File: src/rtl/hc153_scan_ctrl.sv
// ---------------------------------------------------------------------------
// hc153_scan_ctrl
//
// Sequencer wrapped around an HC153 4:1 multiplexer. It drives the mux select
// and active-low enable, steps through channels 0..3, waits SETTLE_CYCLES
// clocks on each channel and then samples the mux output. The four samples
// are presented as one parallel word together with a single-cycle done
// pulse, which turns the combinational mux into a scanned 4-input port.
//
// Parameters:
//   SETTLE_CYCLES  clocks held on each channel before sampling (1..255)
//   CNT_W          settle counter width, 2**CNT_W must exceed SETTLE_CYCLES
//
// Ports:
//   clk      system clock, all state updates on the rising edge
//   rst      synchronous active-high reset
//   start    request one 4-channel scan, honoured only while idle
//   cont     (HC153_SCAN_CONT_EN only) restart a new scan straight from DONE
//   mux_out  output bit of the HC153
//   sel      channel select to the HC153
//   ei       HC153 enable, active-low (0 = mux enabled)
//   busy     high from the cycle after start is accepted until DONE is left
//   done     one-cycle pulse, data is valid and freshly updated
//   data     captured word, data[k] = mux_out sampled while sel = k
//
// Build option:
//   HC153_SCAN_CONT_EN  adds the cont input for back-to-back scanning.
//
// All outputs come straight from registers; there is no combinational path
// from any input to any output.
// ---------------------------------------------------------------------------
module hc153_scan_ctrl #(
    parameter int SETTLE_CYCLES = 2,
    parameter int CNT_W         = 8
) (
    input  logic       clk,
    input  logic       rst,
    input  logic       start,
`ifdef HC153_SCAN_CONT_EN
    input  logic       cont,
`endif
    input  logic       mux_out,
    output logic [1:0] sel,
    output logic       ei,
    output logic       busy,
    output logic       done,
    output logic [3:0] data
);

    typedef enum logic [1:0] {
        S_IDLE   = 2'd0,
        S_SETTLE = 2'd1,
        S_SAMPLE = 2'd2,
        S_DONE   = 2'd3
    } state_t;

    localparam logic [CNT_W-1:0] CNT_LAST = CNT_W'(SETTLE_CYCLES - 1);

    state_t           state_reg,  state_next;
    logic [1:0]       sel_reg,    sel_next;
    logic             ei_reg,     ei_next;
    logic             busy_reg,   busy_next;
    logic             done_reg,   done_next;
    logic [3:0]       data_reg,   data_next;
    logic [3:0]       shadow_reg, shadow_next;
    logic [CNT_W-1:0] cnt_reg,    cnt_next;

    // When set in DONE, the next scan starts without passing through IDLE.
    logic rearm;
`ifdef HC153_SCAN_CONT_EN
    assign rearm = cont;
`else
    assign rearm = 1'b0;
`endif

    // Per-channel capture: a shadow bit only loads while its channel is the
    // one being sampled, otherwise it keeps the value from earlier in the scan.
    genvar gi;
    generate
        for (gi = 0; gi < 4; gi++) begin : g_shadow
            assign shadow_next[gi] = (state_reg == S_SAMPLE && sel_reg == 2'(gi))
                                     ? mux_out : shadow_reg[gi];
        end
    endgenerate

    always_ff @(posedge clk) begin
        if (rst) begin
            state_reg  <= S_IDLE;
            sel_reg    <= 2'd0;
            ei_reg     <= 1'b1;
            busy_reg   <= 1'b0;
            done_reg   <= 1'b0;
            data_reg   <= 4'd0;
            shadow_reg <= 4'd0;
            cnt_reg    <= '0;
        end else begin
            state_reg  <= state_next;
            sel_reg    <= sel_next;
            ei_reg     <= ei_next;
            busy_reg   <= busy_next;
            done_reg   <= done_next;
            data_reg   <= data_next;
            shadow_reg <= shadow_next;
            cnt_reg    <= cnt_next;
        end
    end

    // Next-state logic also computes the next value of every registered
    // output, so each output reflects the state it is entering.
    always_comb begin
        state_next = state_reg;
        sel_next   = sel_reg;
        ei_next    = ei_reg;
        busy_next  = busy_reg;
        done_next  = 1'b0;
        data_next  = data_reg;
        cnt_next   = cnt_reg;

        case (state_reg)
            S_IDLE: begin
                sel_next  = 2'd0;
                ei_next   = 1'b1;
                busy_next = 1'b0;
                if (start) begin
                    state_next = S_SETTLE;
                    ei_next    = 1'b0;
                    busy_next  = 1'b1;
                    cnt_next   = '0;
                end
            end

            S_SETTLE: begin
                cnt_next = cnt_reg + 1'b1;
                if (cnt_reg == CNT_LAST) begin
                    state_next = S_SAMPLE;
                end
            end

            S_SAMPLE: begin
                if (sel_reg == 2'd3) begin
                    // Last channel: its bit bypasses the shadow so the full
                    // word lands in data on the same edge.
                    state_next = S_DONE;
                    data_next  = {mux_out, shadow_reg[2:0]};
                    done_next  = 1'b1;
                    ei_next    = 1'b1;
                    sel_next   = 2'd0;
                end else begin
                    state_next = S_SETTLE;
                    sel_next   = sel_reg + 2'd1;
                    cnt_next   = '0;
                end
            end

            S_DONE: begin
                sel_next = 2'd0;
                if (rearm) begin
                    state_next = S_SETTLE;
                    ei_next    = 1'b0;
                    busy_next  = 1'b1;
                    cnt_next   = '0;
                end else begin
                    state_next = S_IDLE;
                    ei_next    = 1'b1;
                    busy_next  = 1'b0;
                end
            end

            default: begin
                state_next = S_IDLE;
                sel_next   = 2'd0;
                ei_next    = 1'b1;
                busy_next  = 1'b0;
            end
        endcase
    end

    assign sel  = sel_reg;
    assign ei   = ei_reg;
    assign busy = busy_reg;
    assign done = done_reg;
    assign data = data_reg;

endmodule
File: config.mk
export PLATFORM = ihp-sg13g2
export DESIGN_NAME = hc153_scan_ctrl
export DESIGN_NICKNAME = d
export VERILOG_FILES = /design/src/rtl/hc153_scan_ctrl.sv
export SDC_FILE = /design/constraint.sdc
export NUM_CORES = 1
export LEC_CHECK = 0
export ABC_CLOCK_PERIOD_IN_PS = 1400
export BUFFER_PORTS_ARGS = -buffer_cell sg13g2_buf_4
export CORE_AREA = 35 35 98 101
export DETAILED_ROUTE_END_ITERATION = 16
export DIE_AREA = 0 0 133 136
export PLACE_DENSITY_LB_ADDON = 0.1
export SYNTH_ARGS = -nofsm -noshare
export SYNTH_HDL_FRONTEND = slang
export SYNTH_SLANG_ARGS = --single-unit
File: constraint.sdc
create_clock -name clk -period 1.4 [get_ports clk]
set_clock_uncertainty 0.15 [all_clocks]
set_input_delay 0.14 -clock clk [delete_from_list [all_inputs] [get_ports clk]]
set_output_delay 0.14 -clock clk [all_outputs]
set_load 0.05 [all_outputs]
---- Yosys cells after proc, flatten, opt, wreduce, memory -nomap -nowiden ----
Index checks and enable logic that the tools add are counted.
word-level totals
  input port bits ......................... 4
  flip-flop bits (word level) ............. 22
  output and inout bits ................... 9
  word-level logic and storage cells ...... 54
cells by class
  equal/unequal tests ..................... 11
  reduce and logical (&&, ||, !) cells .... 14
  multiplexer cells ....................... 15
  bitwise logic cells ..................... 2
  add/subtract/negate cells ............... 2
operators by type and width
  kind                                                                     number
  8-bit case mux with 3 select lines                                       1
  8-bit 2-to-1 mux                                                         2
  8-bit by 1-bit adder with 8-bit output, second input constant            1
  2-bit == test, second input constant                                     4
  8-bit by 1-bit == test with 1-bit output, second input constant          1
  2-bit 2-to-1 mux                                                         4
  2-bit case mux with 4 select lines                                       1
  2-bit inequality test, second input constant                             3
  2-bit AND reduction                                                      3
  2-bit by 1-bit == test with 1-bit output, second input constant          2
  2-bit zero test                                                          2
  1-bit 2-to-1 mux                                                         4
  2-bit case mux with 2 select lines                                       1
  2-bit nonzero test                                                       2
  2-bit OR reduction                                                       2
  1-bit logical AND                                                        3
  1-bit case mux with 3 select lines                                       1
  3-bit AND reduction                                                      1
  3-bit nonzero test                                                       1
  2-bit by 1-bit adder with 2-bit output, second input constant            1
  2-bit by 1-bit inequality test with 1-bit output, second input constant  1
  1-bit NOT                                                                2
  1-bit case mux with 2 select lines                                       1

---- Logic depth before layout (Yosys ltp) ----
Gate-level depths: netlist (run 1).
  word-level depth ........................ 3
  depth in mapped cells ................... 6
  depth with buffers taken out ............ 4

---- Worst setup path before layout (run 1) ----
OpenSTA, ideal clock, no wires.
  path kind ............................... reg2reg
  from .................................... register sel_reg[0] (netlist: sel[0])
  to ...................................... register cnt_reg[5]
  required time ........................... 1.125 ns
  library setup time ...................... 0.125 ns
  cell stages (with the launch flop) ...... 6
  path buffers ............................ 1
  setup slack ............................. 0.081 ns
  clock period less this slack ............ 1.319 ns
  arrival time ............................ 1.044 ns
  cell sequence ........................... dfrbpq_1 nand2_1 a221oi_1 buf_4 or3_1 a21oi_1
between the ends
  longest elaborated chain between the ends .. 3
ends and longest elaborated chain
  element                          line  source
  start, declared                  60    logic [1:0] sel_reg, sel_next;
  start signal, assigned           98    sel_reg <= sel_next;
  2-bit == test                    140   if (sel_reg == 2'd3) begin
  2-bit inequality test (no line)  --
  3-bit AND reduction (no line)    --
  end signal, assigned             104   cnt_reg <= cnt_next;
  end, declared                    66    logic [CNT_W-1:0] cnt_reg, cnt_next;
Every way passes these cells.
A chain may end at the register's enable or synchronous reset.

---- Final worst setup path (run 1) ----
  from .................................... register sel_reg[1] (netlist: sel[1])
  to ...................................... register cnt_reg[5]
Same word-level chain as after synthesis.

==> results of run 1 <==
## layer usage
layer	vias up	GRT usage
Metal1	508	-
Metal2	416	0.0687
Metal3	16	0.0463
Metal4	0	0
Metal5	-	0
## Yosys cell counts
library cell / n
a221oi_1: 1
a22oi_1: 3
nand2_1: 12
a21oi_1: 13
nand4_1: 2
buf_8: 1
dfrbpq_1: 22
nor2b_2: 2
nor3_1: 7
nand3b_1: 2
nor4_1: 2
nand2b_1: 2
or2_1: 2
or2_2: 1
or3_1: 3
buf_4: 1
tiehi: 1
xor2_1: 2
and2_1: 6
nor2_1: 10
and3_1: 1
nand3_1: 3
buf_1: 1
inv_1: 6
nor2b_1: 1
and4_1: 1
mux2_1: 4
or3_2: 1
o21ai_1: 9
## final cells by class
class / count / share of cell area
clock buffers: 5 / 0.0184
clock inverters: 2 / 0.00442
inverters: 6 / 0.0133
multi-input cells: 90 / 0.359
flip-flops and latches: 22 / 0.438
tie cells: 22 / 0.0648
repair buffers: 20 / 0.102
## how the worst min path moves through the flow
stage / from / to / slack (ps) / cells after the start
global route: start / ei / 100 / 4
floorplan: mux_out / data[3] / 100 / 2
detailed placement: shadow_reg[1] / data[1] / 140 / 2
global placement: shadow_reg[1] / data[1] / 130 / 2
CTS: start / ei / 100 / 4
finish: start / ei / 100 / 4
## worst register-to-register path: cells and delay by family (launching register included)
kind | cells | stage delay (ps)
DFF | 1 | 290
AOI/OAI and AO/OA | 2 | 310
and+or+nand+nor | 2 | 260
buffers and inverters | 1 | 180
## power groups by stage
| stage | registers [mW] | logic [mW] | clock network (mW) |
|---|---|---|---|
| after detailed placement | 0.877 | 0.0754 | 0 |
| after CTS | 0.860 | 0.0792 | 0.210 |
| after global placement | 0.876 | 0.0740 | 0 |
| after global routing | 0.859 | 0.0886 | 0.235 |
| after floorplan | 0.884 | 0.0436 | 0 |
| final | 0.861 | 0.0807 | 0.205 |
## cell usage in the layout, fill, tap and decap left out
master         Yosys  final
o21ai_1            9      9
nand2_1           12     12
nor4_1             2      2
inv_1              6      8
xor2_1             2      2
dlygate4sd3_1      0      2
and3_1             1      1
dfrbpq_1          22     22
buf_2              0      6
nand3b_1           2      2
and4_1             1      1
or3_2              1      1
a221oi_1           1      1
mux2_1             4      4
nor2b_1            1      1
tiehi              1     22
nor2_1            10     10
or2_2              1      1
a21oi_1           13     13
or2_1              2      2
buf_1              1      5
buf_4              1     12
nand3_1            3      3
nand2b_1           2      2
nand4_1            2      2
a22oi_1            3      3
or3_1              3      3
nor3_1             7      7
nor2b_2            2      2
and2_1             6      6
## cells by family after synthesis
group / after synthesis / share of synthesized area
simple gates: 58 / 0.262
compound gates: 26 / 0.121
flops: 22 / 0.527
buf+inv: 9 / 0.0381
mux: 4 / 0.0355
xor+xnor: 2 / 0.0142
other cells: 1 / 0.00355
## what timing repair did
| item | in CTS | in global routing |
|---|---|---|
| hold buffers | 2 | 0 |
| hold endpoints to repair | 3 | 0 |
| setup endpoints to repair | 0 | 2 |
| gates resized for setup | 0 | 1 |
## through the flow
step / instance area (sq um) / total power, mW / util / std cells
final: 2460 / 1.15 / 0.647 / 167
after detailed placement: 2370 / 0.952 / 0.624 / 158
after floorplan: 2200 / 0.928 / - / 143
after global routing: 2460 / 1.18 / 0.647 / 167
after global placement: 2370 / 0.950 / 0.624 / 158
after CTS: 2460 / 1.15 / 0.647 / 167
==> impl_metrics.csv, run 1 <==
group,metric,value,unit
status,outcome,"completed",
cells_and_area,multi_input_area,884,sq um
worst_setup_path,reg2reg_from,"sel[1]",
cells_and_area,final_nets,171,
clock_tree,clkTransAtPathRegs,70,ps
run,drv_cap,0,
worst_setup_path,critPathKind,"reg2reg",
worst_setup_path,cp_num_cells,5,
cells_and_area,drive_above_1_share,0.132,
power_and_ir_drop,intPower,0.960,mW
floorplanning,core,0.00380,sq mm
timing,hold_viol,0,
grt,grt_pass1_vias,887,
worst_setup_path,path_delay_family,"compound AO/OA/AOI/OAI gates",
timing,drv_slew,0,
worst_setup_path,endpoint_kind,"flop",
yosys,synth_warnings,1,
placed_design,dp_slack,105,ps
grt,gr-total-overflow,0,
timing,setup_violations,0,
timing,fmax,0.766,GHz
worst_setup_path,path_max_fanout,8,
routing,wl_metal4,59,um
worst_setup_path,r2r_slack,90,ps
power_and_ir_drop,switchingPower,0.186,mW
power_and_ir_drop,clkPwrFrac,0.179,
power_and_ir_drop,p_leak,91.9,nW
cells_and_area,largest_register_ffs,8,
power_and_ir_drop,power_density,466,mW/mm^2
worst_setup_path,cp_num_buf_inv,1,
worst_setup_path,worst_r2r_path_depth,5,
grt,track_usage,0.0281,
grt,antenna_found_initial,0,
routing,routed.top_layer,"Metal4",
routing,drt-initial-drc-count,39,
routing,drc_errors,0,
worst_setup_path,arrival,1230,ps
timing,rsz0062_at_grt,"false",
routing,post_drt_wl_per_cell,21.5,um
routing,drt-total-wl,3.59,mm
placed_design,gp_congestion,0.469,
yosys,yosysSeqAreaShare,0.527,
routing,via_per_inst,5.63,
clock_tree,cts_tree,"built",
timing,timing.final.crit_share,0.932,
clock_tree,cts_buffer_depth,2,
min_path,worst_hold_path_type,"in2reg",
clock_tree,clock-sinks,22,
routing,dr_wl_metal3,1.61,mm
floorplanning,tap_cells,0,
routing,wl_metal2,1.91,mm
clock_tree,htree_num_levels,2,
floorplanning,row_count,16,
routing,first_pass_iters,4,
floorplanning,initial_core_util,0.538,
floorplanning,die_h,136,um
yosys,synth_largest_area_cell,"dfrbpq_1",
grt,grt_max_degree,9,
floorplanning,io_pins,13,
power_and_ir_drop,seq_power_share,0.751,
cells_and_area,seqCellArea,0.00108,sq mm
worst_setup_path,start_kind,"flop",
worst_setup_path,cp_slowest_cell,"dfrbpq_1",
worst_setup_path,startpoint,"sel[1]",
cells_and_area,syn_to_final_growth,20.3,%
timing,finalCriticalPeriod,1310,ps
timing,tightest_slew,228,ps
worst_setup_path,cp_slowest_stage_delay,290,ps
worst_setup_path,cp_cell_sequence,"nand2_1 > a221oi_1 > buf_2 > or3_1 > a21oi_1",
cells_and_area,fillers,212,
routing,dr_total_vias,940,
placed_design,numPortBuffers,12,
yosys,syn_avg_cell_area,16.8,sq um
routing,final_antenna_net_count,0,
yosys,synth.ff_latch_count,22,
floorplanning,dieArea,0.0181,sq mm
cells_and_area,antenna_cells,0,
clock_tree,post_cts.repair.setup_buffers,0,
yosys,syn_area,0.00205,sq mm
power_and_ir_drop,vdd_drop_max,2.66,mV
timing,setup_slack,94.8,ps
yosys,synth_area_leaders,"dfrbpq_1 53%, a21oi_1 5.8%, nand2_1 4.3%",
power_and_ir_drop,sw_frac_of_total,0.163,
clock_tree,insertion_delay,200,ps
worst_setup_path,required,1320,ps
yosys,synth_top_area_share,0.527,
yosys,synthCells,122,
timing,holdWs,103,ps
clock_tree,cts_buffers,5,
worst_setup_path,crit_end,"cnt_reg[5]",
timing,drv_fanout,0,
grt,grt_pass1_wl,5.62,mm
timing,relSlewSlack,0.909,
yosys,ys_types,29,
power_and_ir_drop,comb_power_share,0.070,
floorplanning,die_w,133,um
timing,setup-tns-final,0,ps
clock_tree,cts_root_buf,"buf_2",
worst_setup_path,r2r-end,"cnt_reg[5]",
placed_design,dp_hpwl,2.84,mm
No activity file was read; power rests on OpenSTA's default activity.
==> inputs of run 2 (changes only) <==
- BUFFER_PORTS_ARGS: -buffer_cell sg13g2_buf_4 -> -buffer_cell sg13g2_buf_2
==> run 2 against run 1 <==
First-iteration DRC count grew 87%. Combinational power is 7.6% lower. Non-clock buffer count rose by 2. Final cell count grew 1.2%. Flip-flop and latch count unchanged. Sequential power barely moved. Final area down 2.5%. Critical path depth is 1 higher. Largest power group unchanged.
==> impl_metrics.csv, run 2 (synthesized netlist as in run 1, its figures left out) <==
group,metric,value,unit
floorplanning,row_count,16,
timing,tightest_slew,212,ps
grt,track_usage,0.0261,
worst_setup_path,cpMostUsedCell,"buf_1",
grt,grt_pass1_vias,915,
placed_design,gp_congestion,0.467,
timing,fmax,0.772,GHz
routing,via_per_inst,5.59,
floorplanning,die_h,136,um
floorplanning,tap_cells,0,
worst_setup_path,required,1330,ps
worst_setup_path,cp_cell_sequence,"inv_1 > a221oi_1 > buf_1 > buf_1 > o21ai_1 > a21oi_1",
timing,timing.final.crit_share,0.925,
routing,post_drt_wl_per_cell,20.8,um
floorplanning,core,0.00380,sq mm
run,drv_cap,0,
routing,final_antenna_net_count,0,
cells_and_area,seqCellArea,0.00108,sq mm
grt,grt_pass1_wl,5.29,mm
power_and_ir_drop,power_density,474,mW/mm^2
cells_and_area,layout_common_cells,"22 x dfrbpq_1, 22 x tiehi, 17 x buf_2, 13 x a21oi_1, 12 x nand2_1",
timing,hold_viol,0,
power_and_ir_drop,p_leak,95.3,nW
worst_setup_path,cp_slowest_cell,"dfrbpq_1",
worst_setup_path,arrival,1220,ps
floorplanning,io_pins,13,
timing,finalCriticalPeriod,1300,ps
clock_tree,clock-sinks,22,
routing,drc_errors,0,
cells_and_area,largest_register_ffs,8,
timing,relSlewSlack,0.915,
clock_tree,cts_tree,"built",
power_and_ir_drop,vdd_drop_max,3.47,mV
worst_setup_path,start_kind,"flop",
min_path,worst_hold_path_type,"in2reg",
routing,dr_total_vias,944,
grt,grt_max_degree,9,
worst_setup_path,path_max_fanout,8,
grt,gr-total-overflow,0,
power_and_ir_drop,total_power,1.14,mW
routing,drt-total-wl,3.51,mm
status,outcome,"completed",
timing,rsz0062_at_grt,"false",
cells_and_area,instances_no_fill,169,
clock_tree,clkTransAtPathRegs,70,ps
clock_tree,cts_buffers,5,
worst_setup_path,cp_slowest_stage_delay,250,ps
timing,drv_slew,0,
floorplanning,dieArea,0.0181,sq mm
placed_design,dp_hpwl,2.79,mm
floorplanning,initial_core_util,0.538,
clock_tree,cts_root_buf,"buf_2",
cells_and_area,fillers,201,
worst_setup_path,r2r_slack,100,ps
routing,drt-initial-drc-count,73,
timing,setup_violations,0,
timing,drv_fanout,0,
clock_tree,insertion_delay,200,ps
grt,antenna_found_initial,0,
floorplanning,die_w,133,um
cells_and_area,syn_to_final_growth,17.3,%
cells_and_area,multi_input_area,884,sq um
cells_and_area,drive_above_1_share,0.124,
cells_and_area,antenna_cells,0,
clock_tree,cts_buffer_depth,2,
routing,first_pass_iters,4,
clock_tree,htree_num_levels,2,
worst_setup_path,critPathKind,"reg2reg",
timing,setup-tns-final,0,ps
placed_design,numPortBuffers,12,
cells_and_area,final_nets,173,
worst_setup_path,endpoint_kind,"flop",
placed_design,dp.cells,161,
## run 2: changes by cell type in the layout (fill, tap and decap cells not counted), sizes merged
cell,delta
buf,+3
dlygate4sd3,-1
## run 2: repair_timing
| item | 4_1_cts | 5_1_grt |
|---|---|---|
| resized for setup | 0 | 0 |
| hold buffers | 1 | 0 |
| endpoints found under the hold margin | 1 | 0 |
| setup buffers | 0 | 0 |
## run 2: final cells by class
class,count,share of cell area
Clock inverter,2,0.00454
Inverter,6,0.0136
Clock buffer,5,0.0189
Multi-Input combinational cell,90,0.368
Sequential cell,22,0.449
Tie cell,22,0.0665
Timing Repair Buffer,22,0.0794
## run 2: through the flow
stage	hold WS (ps)	worst slack, ps	cell area, sq um	utilization
after floorplan	95.8	80.6	2200	-
after global placement	133	189	2330	0.612
after detailed placement	144	129	2330	0.612
after CTS	61.8	112	2400	0.631
after global routing	52.4	19.3	2400	0.631
final	65.8	105	2400	0.631
## run 2: layer usage
metal   routed length [um]  GRT usage  vias to the layer above
Metal1                   -          -                      511
Metal2                1840     0.0636                      409
Metal3                1580     0.0432                       24
Metal4                  87          0                        0
Metal5                   0          0                        -
## run 2: power by group
group          switching [mW]  internal (mW)  total [mW]
clock network           0.127         0.0756       0.203
logic                  0.0491         0.0255      0.0746
registers             0.00671          0.854       0.860
## run 2: worst paths after layout
path,from,endpoint,depth (start not counted)
max,state_reg[1],cnt_reg[2],6
min,rst,cnt_reg[7],3
max reg2reg,state_reg[1],cnt_reg[2],6
min reg2reg,data[2],data[2],2
## run 2: worst max-delay path, delay by kind of cell (launching register included)
kind / cells / cell delay (ps)
buffers and inverters: 3 / 440
AO/OA/AOI/OAI: 3 / 340
flip-flops: 1 / 250
==> inputs of run 3 (changes only) <==
- ABC_AREA: not set -> 1
- SLEW_MARGIN: not set -> 20
==> run 3 against run 2 <==
Die area unchanged. Via count decreased by 4.9%. Non-clock buffer count decreased by 5. Global-route usage about the same. Register-to-register slack gained 70 ps. Sequential share of layout area grew 1.5 points. Final area fell by 3.2%. Combinational power grew 30%. Critical path type unchanged. Critical endpoint is now cnt_reg[1].
==> impl_metrics.csv, run 3 <==
group,metric,value,unit
status,outcome,"completed",
placed_design,numPortBuffers,12,
floorplanning,tap_cells,0,
min_path,min_delay_path_depth,3,
floorplanning,die_h,136,um
run,drv_cap,0,
routing,via_per_inst,5.16,
cells_and_area,drive_above_1_share,0.155,
power_and_ir_drop,seq_power_share,0.742,
clock_tree,htree_num_levels,2,
yosys,synthXorXnorAreaFrac,0,
worst_setup_path,required,1330,ps
floorplanning,io_pins,13,
routing,post_drt_wl_per_cell,18.5,um
yosys,synth_mux_area_frac,0,
worst_setup_path,path_max_fanout,8,
cells_and_area,layout_common_cells,"22 x nand2_1, 22 x dfrbpq_1, 22 x tiehi, 19 x inv_1, 18 x a21oi_1",
yosys,syn_avg_cell_area,15.0,sq um
yosys,synthCells,131,
timing,rsz0062_at_grt,"false",
clock_tree,post_cts.repair.setup_buffers,0,
cells_and_area,largest_register_ffs,8,
power_and_ir_drop,intPower,0.972,mW
routing,wl_metal4,61,um
yosys,synth_largest_area_cell,"dfrbpq_1",
yosys,syn_area,0.00197,sq mm
clock_tree,cts_tree,"built",
placed_design,gp_congestion,0.466,
routing,first_pass_iters,4,
timing,setup_slack,178,ps
yosys,ys_types,21,
clock_tree,cts_resized,0,
clock_tree,clock-sinks,22,
cells_and_area,fillers,222,
yosys,synth-simple-area-share,0.245,
clock_tree,cts_buffer_depth,2,
yosys,yosysSeqAreaShare,0.547,
floorplanning,row_count,16,
routing,drt-initial-drc-count,43,
worst_setup_path,critPathKind,"reg2reg",
routing,drc_errors,0,
clock_tree,cts_buffers,5,
power_and_ir_drop,vdd_drop_max,2.04,mV
timing,setup_violations,0,
worst_setup_path,r2r_slack,180,ps
yosys,synth_compound_area_frac,0.139,
placed_design,dp_hpwl,2.60,mm
floorplanning,core,0.00380,sq mm
clock_tree,insertion_delay,200,ps
floorplanning,die_w,133,um
min_path,worst_hold_path_type,"in2reg",
placed_design,dp_slack,180,ps
routing,drt-total-wl,3.21,mm
yosys,synth_area_leaders,"dfrbpq_1 55%, a21oi_1 8.3%, nand2_1 8.1%",
power_and_ir_drop,p_leak,98.2,nW
yosys,synth_common_cells,"22 x dfrbpq_1, 22 x nand2_1, 18 x a21oi_1",
routing,dr_wl_metal3,1.27,mm
floorplanning,dieArea,0.0181,sq mm
yosys,synth_warnings,1,
power_and_ir_drop,power_density,510,mW/mm^2
worst_setup_path,endpoint_kind,"flop",
timing,drv_slew,0,
cells_and_area,final_nets,178,
clock_tree,clkTransAtPathRegs,60,ps
grt,grt_max_degree,9,
timing,drv_fanout,0,
worst_setup_path,worst_r2r_path_depth,6,
min_path,hold_end,"busy",
timing,relSlewSlack,0.891,
grt,gr-total-overflow,0,
yosys,synth_comb_area_leader,"simple AND/OR/NAND/NOR gates",
routing,wl_metal2,1.89,mm
power_and_ir_drop,clkPwrFrac,0.176,
power_and_ir_drop,sw_frac_of_total,0.179,
timing,hold_viol,0,
grt,grt_pass1_wl,5.14,mm
timing,finalCriticalPeriod,1220,ps
worst_setup_path,arrival,1150,ps
timing,timing.final.crit_share,0.873,
timing,setup-tns-final,0,ps
timing,fmax,0.818,GHz
worst_setup_path,start_kind,"flop",
grt,antenna_found_initial,0,
yosys,synth_top_area_share,0.547,
floorplanning,initial_core_util,0.518,
yosys,ys.flop_type,"dfrbpq_1",
grt,grt_pass1_vias,878,
timing,tightest_slew,274,ps
cells_and_area,syn_to_final_growth,18.1,%
power_and_ir_drop,comb_power_share,0.082,
worst_setup_path,reg2reg_from,"state_reg[0]",
worst_setup_path,r2r-end,"cnt_reg[1]",
routing,dr_total_vias,898,
power_and_ir_drop,switchingPower,0.212,mW
routing,final_antenna_net_count,0,
cells_and_area,antenna_cells,0,
clock_tree,cts_root_buf,"buf_2",
yosys,synth.ff_latch_count,22,
grt,track_usage,0.0258,
min_path,hp-start,"start",
==> run 3: power by group through the flow <==
stage	registers, mW	clock network [mW]	logic [mW]
CTS	0.878	0.220	0.0969
finish	0.879	0.209	0.0967
global placement	0.894	0	0.0931
global route	0.878	0.237	0.111
detailed placement	0.895	0	0.0935
floorplan	0.906	0	0.0571
==> run 3: cell families after synthesis <==
logic type             Yosys count
AND/OR/NAND/NOR                 57
buffers and inverters           21
AO/OA/AOI/OAI                   30
flip-flops                      22
other                            1
==> run 3: worst max-delay path by stage <==
stage	from	to	depth (start not counted)
finish	state_reg[0]	cnt_reg[1]	6
detailed placement	state_reg[0]	cnt_reg[1]	6
CTS	state_reg[0]	cnt_reg[1]	6
global route	state_reg[0]	cnt_reg[6]	6
floorplan	sel[1]	cnt_reg[5]	6
global placement	state_reg[0]	cnt_reg[6]	6
==> run 3: through the flow <==
stage / power [mW] / area (sq um) / instances / hold WS [ps] / util
after floorplan: 0.963 / 2120 / 152 / 89.2 / -
after CTS: 1.19 / 2320 / 174 / 13.3 / 0.611
final: 1.18 / 2320 / 174 / 27.2 / 0.611
after detailed placement: 0.988 / 2240 / 165 / 134 / 0.588
after global routing: 1.23 / 2320 / 174 / 11.1 / 0.611
after global placement: 0.987 / 2240 / 165 / 130 / 0.588
==> run 3: final cells by class <==
| cell class | count | area (sq um) | area share |
|---|---|---|---|
| tie cells | 22 | 160 | 0.0687 |
| repair buffers | 17 | 163 | 0.0703 |
| clock buffers | 5 | 45.4 | 0.0195 |
| clock inverters | 2 | 10.9 | 0.00468 |
| flip-flops and latches | 22 | 1080 | 0.464 |
| inverters | 19 | 111 | 0.0476 |
| multi-input cells | 87 | 757 | 0.326 |
==> run 3: layer usage <==
layer,GRT usage,part of all wire,vias to the layer above
Metal5,0,0,-
Metal4,0,0.019,0
Metal3,0.0377,0.39,13
Metal2,0.0692,0.59,374
Metal1,-,-,511
==> run 3: repair_timing <==
action                                  CTS  global route
hold buffers                              2             0
hold endpoints to repair                  5             0
endpoints found under the setup margin    0             0
==> run 3: worst max-delay path, stage by stage, from the launching register on <==
cell and delay, ps:
dfrbpq_1 290, nor2_2 80, nand2_1 50, nand3_1 240, inv_1 140, nand2_1 80, a21oi_1 70
